<file path="src/rtl/avm_burst_arbiter.sv">
// avm_burst_arbiter
//   Two-master / one-slave Avalon-MM arbiter. Grants whole transactions
//   (a complete write burst, or a read command plus all of its returned
//   beats) with round-robin fairness. Read data is routed back to the master
//   that owns the transaction.
//
// Ports
//   clk, rst                 clock, synchronous active-high reset
//   mN_address/writedata/byteenable/burstcount/write/read   master N request
//   mN_waitrequest           stall to master N (1 unless it owns the bus)
//   mN_readdatavalid         read beat valid, owning master only
//   mN_readdata              slave read data broadcast
//   s_*                      muxed slave request / slave response
//   timeout_err              one-cycle abort pulse
//
// Configuration
//   AVM_ARB_TIMEOUT_EN  when defined, a transaction that makes no bus
//                       progress for TIMEOUT cycles is aborted and
//                       timeout_err pulses. Otherwise timeout_err is 0.
module avm_burst_arbiter #(
  parameter int AW      = 32,
  parameter int DW      = 32,
  parameter int BCW     = 3,
  parameter int TIMEOUT = 1023
) (
  input  logic            clk,
  input  logic            rst,
  input  logic [AW-1:0]   m0_address,
  input  logic [DW-1:0]   m0_writedata,
  input  logic [DW/8-1:0] m0_byteenable,
  input  logic [BCW-1:0]  m0_burstcount,
  input  logic            m0_write,
  input  logic            m0_read,
  output logic            m0_waitrequest,
  output logic            m0_readdatavalid,
  output logic [DW-1:0]   m0_readdata,
  input  logic [AW-1:0]   m1_address,
  input  logic [DW-1:0]   m1_writedata,
  input  logic [DW/8-1:0] m1_byteenable,
  input  logic [BCW-1:0]  m1_burstcount,
  input  logic            m1_write,
  input  logic            m1_read,
  output logic            m1_waitrequest,
  output logic            m1_readdatavalid,
  output logic [DW-1:0]   m1_readdata,
  output logic [AW-1:0]   s_address,
  output logic [DW-1:0]   s_writedata,
  output logic [DW/8-1:0] s_byteenable,
  output logic [BCW-1:0]  s_burstcount,
  output logic            s_write,
  output logic            s_read,
  input  logic            s_waitrequest,
  input  logic            s_readdatavalid,
  input  logic [DW-1:0]   s_readdata,
  output logic            timeout_err
);

  typedef enum logic [1:0] {IDLE, WRITE, RD_CMD, RD_DATA} state_t;

  state_t         state_q, state_d;
  logic           grant_q, grant_d;
  logic           last_q, last_d;
  logic [BCW-1:0] cnt_q, cnt_d;

  logic           req0, req1, pick, pick_wr;
  logic [BCW-1:0] pick_bc;
  logic           own_wait, wr_acc, rd_acc, rdv_fwd, timeout;

  assign req0 = m0_read | m0_write;
  assign req1 = m1_read | m1_write;

  // Tie goes to the master that did not own the previous transaction.
  assign pick    = (req0 && req1) ? ~last_q : req1;
  assign pick_wr = pick ? m1_write : m0_write;
  assign pick_bc = pick ? m1_burstcount : m0_burstcount;

  // Slave-side mux follows the registered grant.
  assign s_address    = grant_q ? m1_address    : m0_address;
  assign s_writedata  = grant_q ? m1_writedata  : m0_writedata;
  assign s_byteenable = grant_q ? m1_byteenable : m0_byteenable;
  assign s_burstcount = grant_q ? m1_burstcount : m0_burstcount;
  assign s_write      = (state_q == WRITE)  & (grant_q ? m1_write : m0_write);
  assign s_read       = (state_q == RD_CMD) & (grant_q ? m1_read  : m0_read);

  assign own_wait       = (state_q == WRITE || state_q == RD_CMD) ? s_waitrequest : 1'b1;
  assign m0_waitrequest = grant_q ? 1'b1 : own_wait;
  assign m1_waitrequest = grant_q ? own_wait : 1'b1;

  // Beats outside RD_DATA are spurious and never forwarded.
  assign rdv_fwd          = (state_q == RD_DATA) & s_readdatavalid;
  assign m0_readdatavalid = rdv_fwd & ~grant_q;
  assign m1_readdatavalid = rdv_fwd & grant_q;
  assign m0_readdata      = s_readdata;
  assign m1_readdata      = s_readdata;

  assign wr_acc = s_write & ~s_waitrequest;
  assign rd_acc = s_read & ~s_waitrequest;

`ifdef AVM_ARB_TIMEOUT_EN
  localparam int TW = $clog2(TIMEOUT + 1);
  localparam logic [TW-1:0] TLIM = TW'(TIMEOUT - 1);

  logic [TW-1:0] prog_q, prog_d;
  logic          progress;

  assign progress = wr_acc | rd_acc | s_readdatavalid;
  // prog_q counts consecutive stalled cycles before the current one, so the
  // abort lands on the TIMEOUT-th cycle without progress.
  assign timeout  = (state_q != IDLE) & ~progress & (prog_q == TLIM);

  always_comb begin
    prog_d = '0;
    if (state_q != IDLE && !progress) prog_d = prog_q + 1'b1;
  end

  always_ff @(posedge clk) begin
    if (rst) prog_q <= '0;
    else     prog_q <= prog_d;
  end
`else
  logic unused_timeout_param;
  assign unused_timeout_param = (TIMEOUT != 0);
  assign timeout = 1'b0;
`endif

  assign timeout_err = timeout;

  always_comb begin
    state_d = state_q;
    grant_d = grant_q;
    last_d  = last_q;
    cnt_d   = cnt_q;
    case (state_q)
      IDLE: begin
        if (req0 || req1) begin
          grant_d = pick;
          cnt_d   = (pick_bc == '0) ? BCW'(1) : pick_bc;
          state_d = pick_wr ? WRITE : RD_CMD;
        end
      end
      WRITE: begin
        if (wr_acc) begin
          cnt_d = cnt_q - 1'b1;
          if (cnt_q == BCW'(1)) begin
            state_d = IDLE;
            last_d  = grant_q;
          end
        end
      end
      RD_CMD: begin
        if (rd_acc) state_d = RD_DATA;
      end
      RD_DATA: begin
        if (s_readdatavalid) begin
          cnt_d = cnt_q - 1'b1;
          if (cnt_q == BCW'(1)) begin
            state_d = IDLE;
            last_d  = grant_q;
          end
        end
      end
      default: state_d = IDLE;
    endcase
    if (timeout) begin
      state_d = IDLE;
      last_d  = grant_q;
    end
  end

  always_ff @(posedge clk) begin
    if (rst) begin
      state_q <= IDLE;
      grant_q <= 1'b0;
      last_q  <= 1'b1;
      cnt_q   <= '0;
    end else begin
      state_q <= state_d;
      grant_q <= grant_d;
      last_q  <= last_d;
      cnt_q   <= cnt_d;
    end
  end

endmodule
</file>
<file path="config.mk">
export PLATFORM = asap7
export DESIGN_NAME = avm_burst_arbiter
export DESIGN_NICKNAME = d
export VERILOG_FILES = /design/src/rtl/avm_burst_arbiter.sv
export SDC_FILE = /design/constraint.sdc
export NUM_CORES = 1
export LEC_CHECK = 0
export ABC_AREA = 1
export BUFFER_PORTS_ARGS = -buffer_cell BUFx3_ASAP7_75t_R
export CORE_AREA = 0.8 0.8 10.9 11.1
export CORNER = TC
export DETAILED_ROUTE_END_ITERATION = 7
export DIE_AREA = 0 0 11.7 11.9
export HOLD_SLACK_MARGIN = 8.0
export PLACE_DENSITY = 0.8
export SLEW_MARGIN = 10
export SYNTH_ARGS = -nofsm -noshare
export SYNTH_HDL_FRONTEND = slang
export SYNTH_SLANG_ARGS = --single-unit
</file>
<file path="constraint.sdc">
# times in ps, capacitances in fF
create_clock -name clk -period 221 [get_ports clk]
set_input_delay 11.05 -clock clk [delete_from_list [all_inputs] [get_ports clk]]
set_output_delay 11.05 -clock clk [all_outputs]
set_load 0.5 [all_outputs]
</file>
<file path="asap7_excerpts/config.mk">
# Some lines of asap7/config.mk
# The design's config.mk overrides what is set with ?=.
export DONT_USE_CELLS          = *x1p*_ASAP7* *xp*_ASAP7*
export DONT_USE_CELLS          += SDF* ICG*
export MIN_ROUTING_LAYER       ?= M2
export MIN_CLK_ROUTING_LAYER   ?= M4
export MAX_ROUTING_LAYER       ?= M7
</file>
<file path="asap7_excerpts/tech.lef">
# Some lines of asap7/lef/asap7_tech_1x_201209.lef
LAYER M2
  TYPE ROUTING ;
  DIRECTION HORIZONTAL ;
  WIDTH 0.018 ;
  PITCH 0.045 0.036 ;
END M2
LAYER M3
  TYPE ROUTING ;
  DIRECTION VERTICAL ;
  PITCH 0.036 ;
  WIDTH 0.018 ;
END M3
LAYER M4
  TYPE ROUTING ;
  DIRECTION HORIZONTAL ;
  PITCH 0.048 ;
  WIDTH 0.024 ;
END M4
LAYER M5
  TYPE ROUTING ;
  DIRECTION VERTICAL ;
  PITCH 0.048 ;
  WIDTH 0.024 ;
END M5
LAYER M6
  TYPE ROUTING ;
  DIRECTION HORIZONTAL ;
  PITCH 0.064 ;
  WIDTH 0.032 ;
END M6
LAYER M7
  TYPE ROUTING ;
  DIRECTION VERTICAL ;
  PITCH 0.064 ;
  WIDTH 0.032 ;
  TYPE ROUTING ;
  DIRECTION VERTICAL ;
END M7
# Some lines of asap7/lef/asap7sc7p5t_28_R_1x_220121a.lef
SITE asap7sc7p5t
  CLASS CORE ;
  SIZE 0.054 BY 0.270 ;
END asap7sc7p5t
</file>
<file path="asap7_excerpts/setRC.tcl">
# Some lines of asap7/setRC.tcl
# kohm/um and fF/um, for estimates until the routed wires are extracted.
set_layer_rc -layer M2 -resistance 4.62311E-02 -capacitance 1.84542E-01
set_layer_rc -layer M3 -resistance 3.63251E-02 -capacitance 1.53955E-01
set_layer_rc -layer M4 -resistance 2.03083E-02 -capacitance 1.89434E-01
set_layer_rc -layer M5 -resistance 1.93005E-02 -capacitance 1.71593E-01
set_layer_rc -layer M6 -resistance 1.18619E-02 -capacitance 1.76146E-01
set_layer_rc -layer M7 -resistance 1.25311E-02 -capacitance 1.47030E-01
set_wire_rc -signal -resistance 3.23151E-02 -capacitance 1.73323E-01
set_wire_rc -clock -resistance 5.13971E-02 -capacitance 1.44549E-01
</file>
<file path="asap7_excerpts/cells.lib">
/* An excerpt, not the whole library; the values are those that the flow read. Cells: for some kinds
   of gate, the type with the most total area after synthesis (run 1). It also covers part of the
   worst setup path after layout (run 1). Delay tables are given for some arcs of that path, cut to
   the rows and columns near its slews and loads. All files have the units and conditions of the
   first. Everything else is left out. */
/* asap7/lib/NLDM/asap7sc7p5t_AO_RVT_TT_nldm_211120.lib.gz */
library (asap7sc7p5t_AO_RVT_TT_nldm_211120) {
  delay_model : table_lookup;
  capacitive_load_unit (1,ff);
  leakage_power_unit : "1pW";
  time_unit : "1ps";
  voltage_unit : "1V";
  input_threshold_pct_fall : 50;
  input_threshold_pct_rise : 50;
  nom_temperature : 25;
  nom_voltage : 0.7;
  output_threshold_pct_fall : 50;
  output_threshold_pct_rise : 50;
  slew_lower_threshold_pct_fall : 10;
  slew_lower_threshold_pct_rise : 10;
  slew_upper_threshold_pct_fall : 90;
  slew_upper_threshold_pct_rise : 90;
  operating_conditions (PVT_0P7V_25C) {
    process : 1;
    temperature : 25;
    voltage : 0.7;
  }
  lu_table_template (delay_template_7x7_x1) {
    variable_1 : input_net_transition;
    variable_2 : total_output_net_capacitance;
  }
  cell (AO21x1_ASAP7_75t_R) {
    area : 0.08748;
    leakage_power () {
      value : 121.333;
    }
    pin (Y) {
      direction : output;
      function : "(A1 * A2) + (B)";
      max_capacitance : 46.08;
      timing () {
        related_pin : "A1";
        timing_sense : positive_unate;
        timing_type : combinational;
        cell_fall (delay_template_7x7_x1) {
          index_1 ("40, 80, 160");
          index_2 ("0.72, 1.44");
          values ( \
            "29.9196, 33.0527", \
            "37.4254, 40.6912", \
            "47.9508, 51.4268" \
          );
        }
      }
    }
    pin (A1) {
      direction : input;
      capacitance : 0.556025;
    }
    pin (A2) {
      direction : input;
      capacitance : 0.57002;
    }
    pin (B) {
      direction : input;
      capacitance : 0.570737;
    }
  }
}
/* asap7/lib/NLDM/asap7sc7p5t_INVBUF_RVT_TT_nldm_220122.lib.gz */
library (asap7sc7p5t_INVBUF_RVT_TT_nldm_211120) {
  lu_table_template (delay_template_7x7_x1) {
    variable_1 : input_net_transition;
    variable_2 : total_output_net_capacitance;
  }
  cell (BUFx2_ASAP7_75t_R) {
    area : 0.0729;
    leakage_power () {
      value : 136.426;
    }
    pin (Y) {
      direction : output;
      function : "A";
      max_capacitance : 92.16;
    }
    pin (A) {
      direction : input;
      capacitance : 0.534279;
    }
  }
  cell (BUFx3_ASAP7_75t_R) {
    area : 0.08748;
    pin (Y) {
      direction : output;
      function : "A";
      max_capacitance : 92.16;
      timing () {
        related_pin : "A";
        timing_sense : positive_unate;
        timing_type : combinational;
        cell_fall (delay_template_7x7_x1) {
          index_1 ("10, 20, 40");
          index_2 ("1.44, 2.88");
          values ( \
            "18.3329, 20.5664", \
            "22.0225, 24.2364", \
            "28.2286, 30.5576" \
          );
        }
      }
    }
    pin (A) {
      direction : input;
      capacitance : 0.62959;
    }
  }
  cell (INVx3_ASAP7_75t_R) {
    area : 0.0729;
    pin (Y) {
      direction : output;
      function : "!A";
      max_capacitance : 92.16;
      timing () {
        related_pin : "A";
        timing_sense : negative_unate;
        timing_type : combinational;
        cell_fall (delay_template_7x7_x1) {
          index_1 ("5, 10, 20, 40");
          index_2 ("5.76, 11.52");
          values ( \
            "9.76791, 16.0529", \
            "11.4836, 17.7814", \
            "14.9703, 21.4408", \
            "19.9901, 28.1584" \
          );
        }
      }
    }
    pin (A) {
      direction : input;
      capacitance : 1.76686;
    }
  }
}
/* asap7/lib/NLDM/asap7sc7p5t_SEQ_RVT_TT_nldm_220123.lib */
library (asap7sc7p5t_SEQ_RVT_TT_nldm_220123) {
  lu_table_template (delay_template_7x7) {
    variable_1 : input_net_transition;
    variable_2 : total_output_net_capacitance;
  }
  cell (DFFHQNx1_ASAP7_75t_R) {
    area : 0.2916;
    leakage_power () {
      value : 229.737;
    }
    pin (QN) {
      direction : output;
      function : "IQN";
      max_capacitance : 46.08;
    }
    pin (CLK) {
      direction : input;
      capacitance : 0.474736;
    }
    pin (D) {
      direction : input;
      capacitance : 0.558822;
    }
    ff (IQN,IQNN) {
      clocked_on : "CLK";
      next_state : "!D";
    }
  }
  cell (DFFHQNx2_ASAP7_75t_R) {
    area : 0.30618;
    pin (QN) {
      direction : output;
      function : "IQN";
      max_capacitance : 92.16;
      timing () {
        related_pin : "CLK";
        timing_sense : non_unate;
        timing_type : rising_edge;
        cell_rise (delay_template_7x7) {
          index_1 ("5, 10, 20, 40");
          index_2 ("2.88, 5.76, 11.52");
          values ( \
            "59.7977, 68.7304, 83.0843", \
            "61.5686, 70.4949, 84.8516", \
            "64.8046, 73.7333, 88.09", \
            "70.2242, 79.159, 93.5136" \
          );
        }
      }
    }
    pin (CLK) {
      direction : input;
      capacitance : 0.474859;
    }
    pin (D) {
      direction : input;
      capacitance : 0.559029;
    }
    ff (IQN,IQNN) {
      clocked_on : "CLK";
      next_state : "!D";
    }
  }
}
/* asap7/lib/NLDM/asap7sc7p5t_SIMPLE_RVT_TT_nldm_211120.lib.gz */
library (asap7sc7p5t_SIMPLE_RVT_TT_nldm_211120) {
  cell (AND2x2_ASAP7_75t_R) {
    area : 0.08748;
    leakage_power () {
      value : 149.786;
    }
    pin (Y) {
      direction : output;
      function : "(A * B)";
      max_capacitance : 92.16;
    }
    pin (A) {
      direction : input;
      capacitance : 0.483326;
    }
    pin (B) {
      direction : input;
      capacitance : 0.526322;
    }
  }
}
</file>
; ---- Yosys cells after proc, flatten, opt, wreduce, memory -nomap -nowiden
; Index checks and enable logic that the tools add are counted.
; W data, S select, Z words.
[totals]
ff_bits = 7
latchBits = 0
mem_bits_rw = 0
rom_bits = 0
input_bits = 182
out_inout_bits = 142
word_cells = 64
mem_count = 0
[op_classes]
n_addsub = 1
mul = 0
n_div = 0
magnitude_cmp = 0
eq_ne = 8
shifts = 0
muxes = 28
bitwise = 12
reduce_logical = 11
[ops]
columns = operator, count
row1 = $mux W32, 2
row2 = $mux W3, 6
row3 = $mux W2, 6
row4 = $mux W1, 10
row5 = $pmux W3 S3, 1
row6 = $ne A2 B2 Y1 const B, 4
row7 = $pmux W2 S4, 1
row8 = $reduce_and A4 Y1, 2
row9 = $and A1 B1 Y1, 7
row10 = $eq A2 B2 Y1 const B, 2
row11 = $mux W4, 1
row12 = $eq A3 B1 Y1 const B, 1
row13 = $logic_not A3 Y1, 1
row14 = $not A1 Y1, 3
row15 = $reduce_and A3 Y1, 1
row16 = $reduce_bool A3 Y1, 1
row17 = $sub A3 B1 Y3 const B, 1
row18 = $eq A2 B1 Y1 const B, 1
row19 = $logic_not A2 Y1, 1
row20 = $logic_or A1 B1 Y1, 2
row21 = $or A1 B1 Y1, 2
row22 = $pmux W1 S2, 1
row23 = $reduce_and A2 Y1, 1
row24 = $reduce_bool A2 Y1, 1
row25 = $logic_and A1 B1 Y1, 1

; ---- Depth between registers and ports, before layout
; Gate-level depths: netlist (run 1).
[logic_depth]
word_depth = 8
ltp_mapped = 9
depth_no_buf = 9

; ---- Least setup slack after synthesis (run 1)
; OpenSTA, ideal clock, no wires.
[synth_timing]
kind = register to register
from = register state_q[0]
to = register cnt_q[1]
setup_time_ps = 20.3
t_arrival_ps = 207.6
required_ps = 200.7
path_slack_ps = -6.9
path_stages_with_launch = 9
path_buffers = 1
path_cell_list = DFFHQNx1 > BUFx12f > AND2x4 > NAND3x2 > INVx3 > NOR3x2 > NAND2x2 > AND2x4 > NOR2x2
[synth_between]
elab_chain_len = 5
[synth_rtl]
columns = item, line_no
row1 = start: declaration, 60  ; state_t state_q, state_d;
row2 = start signal: assignment, 177  ; state_q <= state_d;
row3 = $eq A2 B1 Y1, "82, 133"
row4 = $and A1 B1 Y1, 82  ; assign s_write = (state_q == WRITE) & (grant_q ? m1_write : m0_write);
row5 = $and A1 B1 Y1, 96  ; assign wr_acc = s_write & ~s_waitrequest;
row6 = $ne A2 B2 Y1 (no source line), -
row7 = $reduce_and A4 Y1 (no source line), -
row8 = end signal: assignment, 180  ; cnt_q <= cnt_d;
row9 = end: declaration, 63  ; logic [BCW-1:0] cnt_q, cnt_d;
; Several ways; a longest one is shown, not always the timed one.
; A chain may end at the register's enable or synchronous reset.

; ---- Worst setup path after layout (run 1)
[layout_timing]
from = register grant_q
to = output port s_address[13]
[layout_between]
elab_chain_len = 1
[layout_rtl]
columns = item, line_no
row1 = start: declaration, 61  ; logic grant_q, grant_d;
row2 = start signal: assignment, 178  ; grant_q <= grant_d;
row3 = $mux W32, 78  ; assign s_address = grant_q ? m1_address : m0_address;
row4 = end: declaration, 46  ; output logic [AW-1:0] s_address,
; No other way between the ends.

; ---- Cells and area after synthesis (run 1), for the excerpt's cell types
[synth_cells_by_type]
columns = cell, count, total_area_um2
row1 = AND2x2, 73, 6.386
row2 = AO21x1, 72, 6.299
row3 = BUFx2, 82, 5.978
row4 = DFFHQNx1, 7, 2.041
row5 = INVx3, 3, 0.219
row6 = other types (23), 100, 10.993
row7 = all cells, 337, 31.916

; ---- Slew, load and delay along the final worst setup path (run 1)
; Extracted parasitics: loads include the wires, and delays are computed at the effective capacitance, not at the whole load.
[layout_path_start]
kind = register to output
launch_clk_at_ps = 38.8
[layout_arcs]
columns = cell, arc, edge_in_out, input_wire_delay_ps, input_transition_ps, output_load_fF, arc_delay_ps, t_out_ps
row1 = DFFHQNx2, CLK->QN, rise->rise, 0.0, 17.9, 3.48, 65.9, 104.7
row2 = BUFx3, A->Y, rise->rise, 0.2, 31.6, 3.17, 26.2, 131.1
row3 = INVx3, A->Y, rise->fall, 0.2, 14.2, 5.84, 12.8, 144.2
row4 = BUFx10, A->Y, fall->fall, 0.4, 16.9, 21.71, 27.7, 172.3
row5 = AO21x1, A1->Y, fall->fall, 13.9, 50.3, 1.02, 33.1, 219.3
row6 = BUFx3, A->Y, fall->fall, 0.1, 12.8, 0.66, 18.2, 237.6
[layout_path_end]
t_arrival_ps = 237.6
required_ps = 210.0
path_slack_ps = -27.7

==> results.cfg, run 1 <==
[power_and_ir_drop]
ir_drop_v = 0.00488
p_leak_nw = 53.0
pwr_density_cell_mw_per_mm2 = 14700

[detailed_routing]
detail-route-antenna-nets = 0
drtIter0Drc = 61
viasPerCell = 5.93
drtPass1Iterations = 3
num_vias = 3501
wl_per_cell_microns = 1.85
drc = 0
routed_wl_mm = 1.09

[floorplan]
row_count = 38
die_w_microns = 11.7
die_height_microns = 11.9
initial_utilization = 0.310
dieArea_sq_um = 139
core_sq_um = 103
pin_count = 324

[clocking]
clock-sinks = 7
cts_made_buffers = 3
cts_tree = built
clk_latency_ps = 39
clkTransAtPathRegs_ps = 18
cts_buffer_depth = 2
clockRootBuffer = BUFx2
htree_levels = 1

[worst_setup_path]
startpoint_type = flop
critPathCaptureType = output pin
worstSetupPathType = reg -> out
crit_start = grant_q
cp_max_fo = 30
crit_required_ps = 210
cp_data_arrival_time_ps = 238
reg2reg_from = grant_q

[logic_synthesis]
synth_top_area_cell = AND2x2
synth.avg_cell_area_sq_um = 0.0947
ys_warn_count = 1
synth_area_leaders = AND2x2, AO21x1, BUFx2, DFFHQNx1, OAI21x1
synth_area_sq_um = 31.9
yosysSeqAreaShare = 0.0640
syn_inst = 337
synth_cell_types = 28
synth_top_area_frac = 0.200
synth_fp_nets = 519
synth_seq_cells = 7

[timing]
finalMaxSlewViolations = 0
clock_skew_ps = 2.73
max_slew_margin = 0.835
hold_viol_final = 0
fin_ws_ps = -27.7
clock.fmax_mhz = 4020
setup_tns_ps = -1554
whs_ps = 10.0
fin_crit_ps = 249
period_share = 1.13
final-setup-viol-count = 82
tightest_slew_ps = 52.9
rsz0062_at_grt = yes

[layout]
fin_area_sq_um = 51.6
multi_input_comb_area_sq_um = 22.0
drive_gt1_frac = 0.714
finish.utilization = 0.501
area_delta_synth_final_pct = 61.7
final_cell_mix = BUFx3, AND2x2, AO21x1
mostFrequentLayoutCell = BUFx3
n_antenna_cell = 0
num-fill-cells = 528
nNetsFinal = 697
regArea_sq_um = 2.06

[place]
pre_cts_ws_ps = -6.95
routabilityCongestion = 0.605
dp_hpwl_microns = 949
portBuffers = 226
place_area_sq_um = 49.5

[global_routing]
grt.total_usage = 0.0892
grt_max_degree = 45
grt_pass1_wl_mm = 1.61
grt-ovfl-total = 0
grt_pass1_vias = 3497

[worst_hold_path]
min_path_type = in -> reg
min-delay-start = rst

[run_status]
status = complete, but fails checks
violations = negative setup slack

[job]
drv_cap = 0
-- synth_stat cells --
cell      instances
INVx1            14
INVx8             1
AOI21x1          12
OAI21x1          14
TIELOx1           1
NAND2x1          15
NAND3x2           1
AND4x2            1
BUFx6f            1
AND2x2           73
OR4x1             2
BUFx2            82
BUFx12f           2
NOR2x2            7
AND3x1            3
OA21x2            1
AND2x4            3
XOR2x2            1
AND3x4            1
INVx2             3
INVx3             3
DFFHQNx1          7
NAND2x2           5
INVx4             1
NAND3x1           3
NOR2x1            7
NOR3x2            1
AO21x1           72
-- what timing repair did --
item                                   in CTS  in global routing
setup buffers                               8                  0
setup endpoints to repair                  80                 82
endpoints found under the hold margin       4                  0
resized for setup                          19                  4
pin swaps                                   5                 10
hold buffers                                2                  0
gates cloned                                1                  0
-- path summary, 6_finish.rpt --
check	end	slack [ps]	cells past startpoint
setup / recovery	s_address[13]	-28	5
hold / removal	last_q	10	4
setup reg to reg	cnt_q[2]	-22	9
hold reg to reg	last_q	70	2
-- routing by layer --
layer | GRT usage | wire, microns | vias up
M7 | 0 | 0 | -
M1 | - | - | 1367
M4 | 0.0425 | 181 | 176
M5 | 0.0488 | 119 | 52
M2 | 0.181 | 336 | 1606
M6 | 0.0157 | 19 | 2
M3 | 0.160 | 437 | 298
-- critical path: stages (launching register included) --
cell and delay [ps]:
DFFHQNx2 66, BUFx3 26, INVx3 13, BUFx10 28
AO21x1 33, BUFx3 18
-- per-stage QoR --
stage	cells	power, W
2_1_floorplan	337	0.000496
5_1_grt	590	0.000791
6_report	590	0.000760
4_1_cts	590	0.000760
3_5_place_dp	577	0.000699
3_3_place_gp	577	0.000691
-- cell families (layout without fill, tap and decap cells) --
group                     Yosys count  in the layout  synth area share
AOI/OAI and AO/OA                  99             99             0.296
and+or+nand+nor                   122            122             0.387
other                               1              1           0.00137
DFF                                 7              7            0.0640
buffers and inverters             107            284             0.247
xor gates and xnor gates            1              1           0.00503
-- where the power goes --
part | switching (W) | internal, W
Sequential | 0.0000137 | 0.0000639
Combinational | 0.000272 | 0.000376
Clock | 0.0000159 | 0.0000182
-- state kept, by name, indices dropped and copies added, names as in the netlist --
register / cells
cnt_q: 3
state_q: 2
grant_q: 1
last_q: 1
-- layout make-up --
| type | count | area share |
|---|---|---|
| clock buffer | 4 | 0.00565 |
| timing repair buffer | 258 | 0.459 |
| sequential | 7 | 0.0398 |
| tap | 76 | 0.0430 |
| multi-input combinational | 222 | 0.426 |
| tie | 1 | 0.000848 |
| inverter | 22 | 0.0249 |
Power figures use the tool's default switching activity.
==> run 2: changes to the inputs <==
--- a/config.mk
+++ b/config.mk
@@ -7,12 +7,13 @@
 export LEC_CHECK = 0
 export ABC_AREA = 1
 export BUFFER_PORTS_ARGS = -buffer_cell BUFx3_ASAP7_75t_R
-export CORE_AREA = 0.8 0.8 10.9 11.1
+export CAP_MARGIN = 5
+export CORE_AREA = 0.8 0.8 10.5 10.7
 export CORNER = TC
 export DETAILED_ROUTE_END_ITERATION = 7
-export DIE_AREA = 0 0 11.7 11.9
+export DIE_AREA = 0 0 11.3 11.5
 export HOLD_SLACK_MARGIN = 8.0
-export PLACE_DENSITY = 0.8
+export PLACE_DENSITY = 0.82
 export SLEW_MARGIN = 10
 export SYNTH_ARGS = -nofsm -noshare
 export SYNTH_HDL_FRONTEND = slang
==> constraint.sdc (replaced) <==
# times in ps, capacitances in fF
create_clock -name clk -period 230 [get_ports clk]
set_input_delay 11.5 -clock clk [delete_from_list [all_inputs] [get_ports clk]]
set_output_delay 11.5 -clock clk [all_outputs]
set_load 0.5 [all_outputs]
==> run 2 against run 1 <==
Effect of this change:
- the run still ends with negative setup slack unresolved
- final cell count decreased by 2.2%
- critical path depth increased by 1
- flip-flop and latch count unchanged
- via count increased by 0.40%
- die area decreased by 6.7%
- non-clock buffer count decreased by 9
- core utilization increased by 3.9 points
- power decreased by 7.3%
- sequential power decreased by 7.1%
- combinational power decreased by 7.6%
- critical endpoint is now s_writedata[23]
==> results.cfg, run 2 (synthesis results as in run 1) <==
[layout]
regArea_sq_um = 2.06
n_antenna_cell = 0
nNetsFinal = 688
area_delta_synth_final_pct = 58.7
finish.utilization = 0.539
drive_gt1_frac = 0.707
multi_input_comb_area_sq_um = 22.0
reg_top3 = cnt_q (3), state_q (2)
num-fill-cells = 498
mostFrequentLayoutCell = BUFx3
top_register = cnt_q
largest_reg_flops = 3
final_cell_mix = BUFx3, AND2x2, AO21x1

[worst_setup_path]
cp_max_fo = 5
crit_start = grant_q
ff2ff_path_depth = 9
crit_end = s_writedata[23]
reg2reg_from = grant_q
crit_required_ps = 219
rr_endpoint = cnt_q[0]
cp_data_arrival_time_ps = 232
worstSetupPathType = reg -> out
startpoint_type = flop
r2r_slack_ps = -12
critPathCaptureType = output pin

[detailed_routing]
detail-route-antenna-nets = 0
wl_m4_microns = 196
num_vias = 3515
drc = 0
viasPerCell = 6.09
routedLengthm2_microns = 350
route.m3.wl_microns = 445
drtPass1Iterations = 2
drtIter0Drc = 36
routed_wl_mm = 1.11
wl_per_cell_microns = 1.93

[place]
routabilityCongestion = 0.559
dp_hpwl_microns = 928
pre_cts_ws_ps = -2.93
portBuffers = 226

[clocking]
cts_tree = built
htree_levels = 1
clk_latency_ps = 39
clockRootBuffer = BUFx2
cts_made_buffers = 3
clkTransAtPathRegs_ps = 17
clock-sinks = 7
cts_buffer_depth = 2

[global_routing]
grt.total_usage = 0.0992
globalRoutem2Util = 0.201
grt_pass1_vias = 3612
grt-ovfl-total = 0
grt_max_degree = 36
grt_pass1_wl_mm = 1.69
use_m3 = 0.177
m4_usage = 0.0578
busiest_layer = M2

[power_and_ir_drop]
ir_drop_v = 0.00350
power_w = 0.000704
pwr_density_cell_mw_per_mm2 = 13900
p_leak_nw = 51.7

[timing]
clock_skew_ps = 2.24
fin_ws_ps = -13.3
finalMaxSlewViolations = 0
rsz0062_at_grt = yes
clock.fmax_mhz = 4110
hold_viol_final = 0
final-setup-viol-count = 77
period_share = 1.06
fin_crit_ps = 243
tightest_slew_ps = 46.0
max_slew_margin = 0.856

[floorplan]
core_sq_um = 94.0
pin_count = 324
die_height_microns = 11.5
row_count = 36
initial_utilization = 0.340
die_w_microns = 11.3
dieArea_sq_um = 130

[run_status]
status = complete, but fails checks
violations = negative setup slack

[worst_hold_path]
min_path_type = in -> reg

[job]
drv_cap = 0
run 2: what timing repair did:
action | CTS | global route
cloned | 3 | 0
setup buffers | 6 | 0
hold buffers | 2 | 0
setup endpoints to repair | 73 | 81
resized for setup | 14 | 1
endpoints found under the hold margin | 4 | 0
pin swaps | 0 | 2
run 2: stage by stage:
step | cell area [sq um] | setup TNS (ps) | instances | hold slack, ps
2_1_floorplan | 31.9 | 0 | 337 | 31.2
3_3_place_gp | 48.6 | 0 | 563 | 23.0
3_5_place_dp | 48.6 | -2.93 | 563 | 23.0
4_1_cts | 50.6 | -296 | 577 | 8.94
5_1_grt | 50.7 | -886 | 577 | 9.02
6_report | 50.7 | -301 | 577 | 9.27
run 2: worst min path at each step:
stage / from / end / cells after the start
3_3_place_gp: s_readdata[22] / m0_readdata[22] / 0
2_1_floorplan: rst / grant_q / 2
5_1_grt: rst / last_q / 4
3_5_place_dp: s_readdata[22] / m0_readdata[22] / 0
6_report: rst / last_q / 4
4_1_cts: rst / last_q / 4
run 2: layout make-up:
cell class / count / area share
clock buffer: 4 / 0.00576
inverter: 22 / 0.0247
multi-input combinational: 222 / 0.434
sequential: 7 / 0.0406
tap: 72 / 0.0414
tie: 1 / 0.000863
timing repair buffer: 249 / 0.452
run 2: metal layers:
| layer | vias up | share of wire |
|---|---|---|
| M7 | - | 0 |
| M6 | 0 | 0.011 |
| M5 | 53 | 0.095 |
| M4 | 162 | 0.18 |
| M3 | 307 | 0.40 |
| M2 | 1644 | 0.32 |
| M1 | 1349 | - |
run 2: where the power goes:
| group | internal (W) | total (W) | switching, W |
|---|---|---|---|
| Sequential | 0.0000614 | 0.0000721 | 0.0000107 |
| Combinational | 0.000339 | 0.000599 | 0.000260 |
| Clock | 0.0000175 | 0.0000328 | 0.0000153 |
| Total | 0.000418 | 0.000704 | 0.000286 |
run 2: critical path: stages (launching register included):
cell and delay (ps):
DFFHQNx2 64, BUFx3 29, BUFx6f 20, BUFx3 20
AND2x2 21, AO21x1 22, BUFx3 17
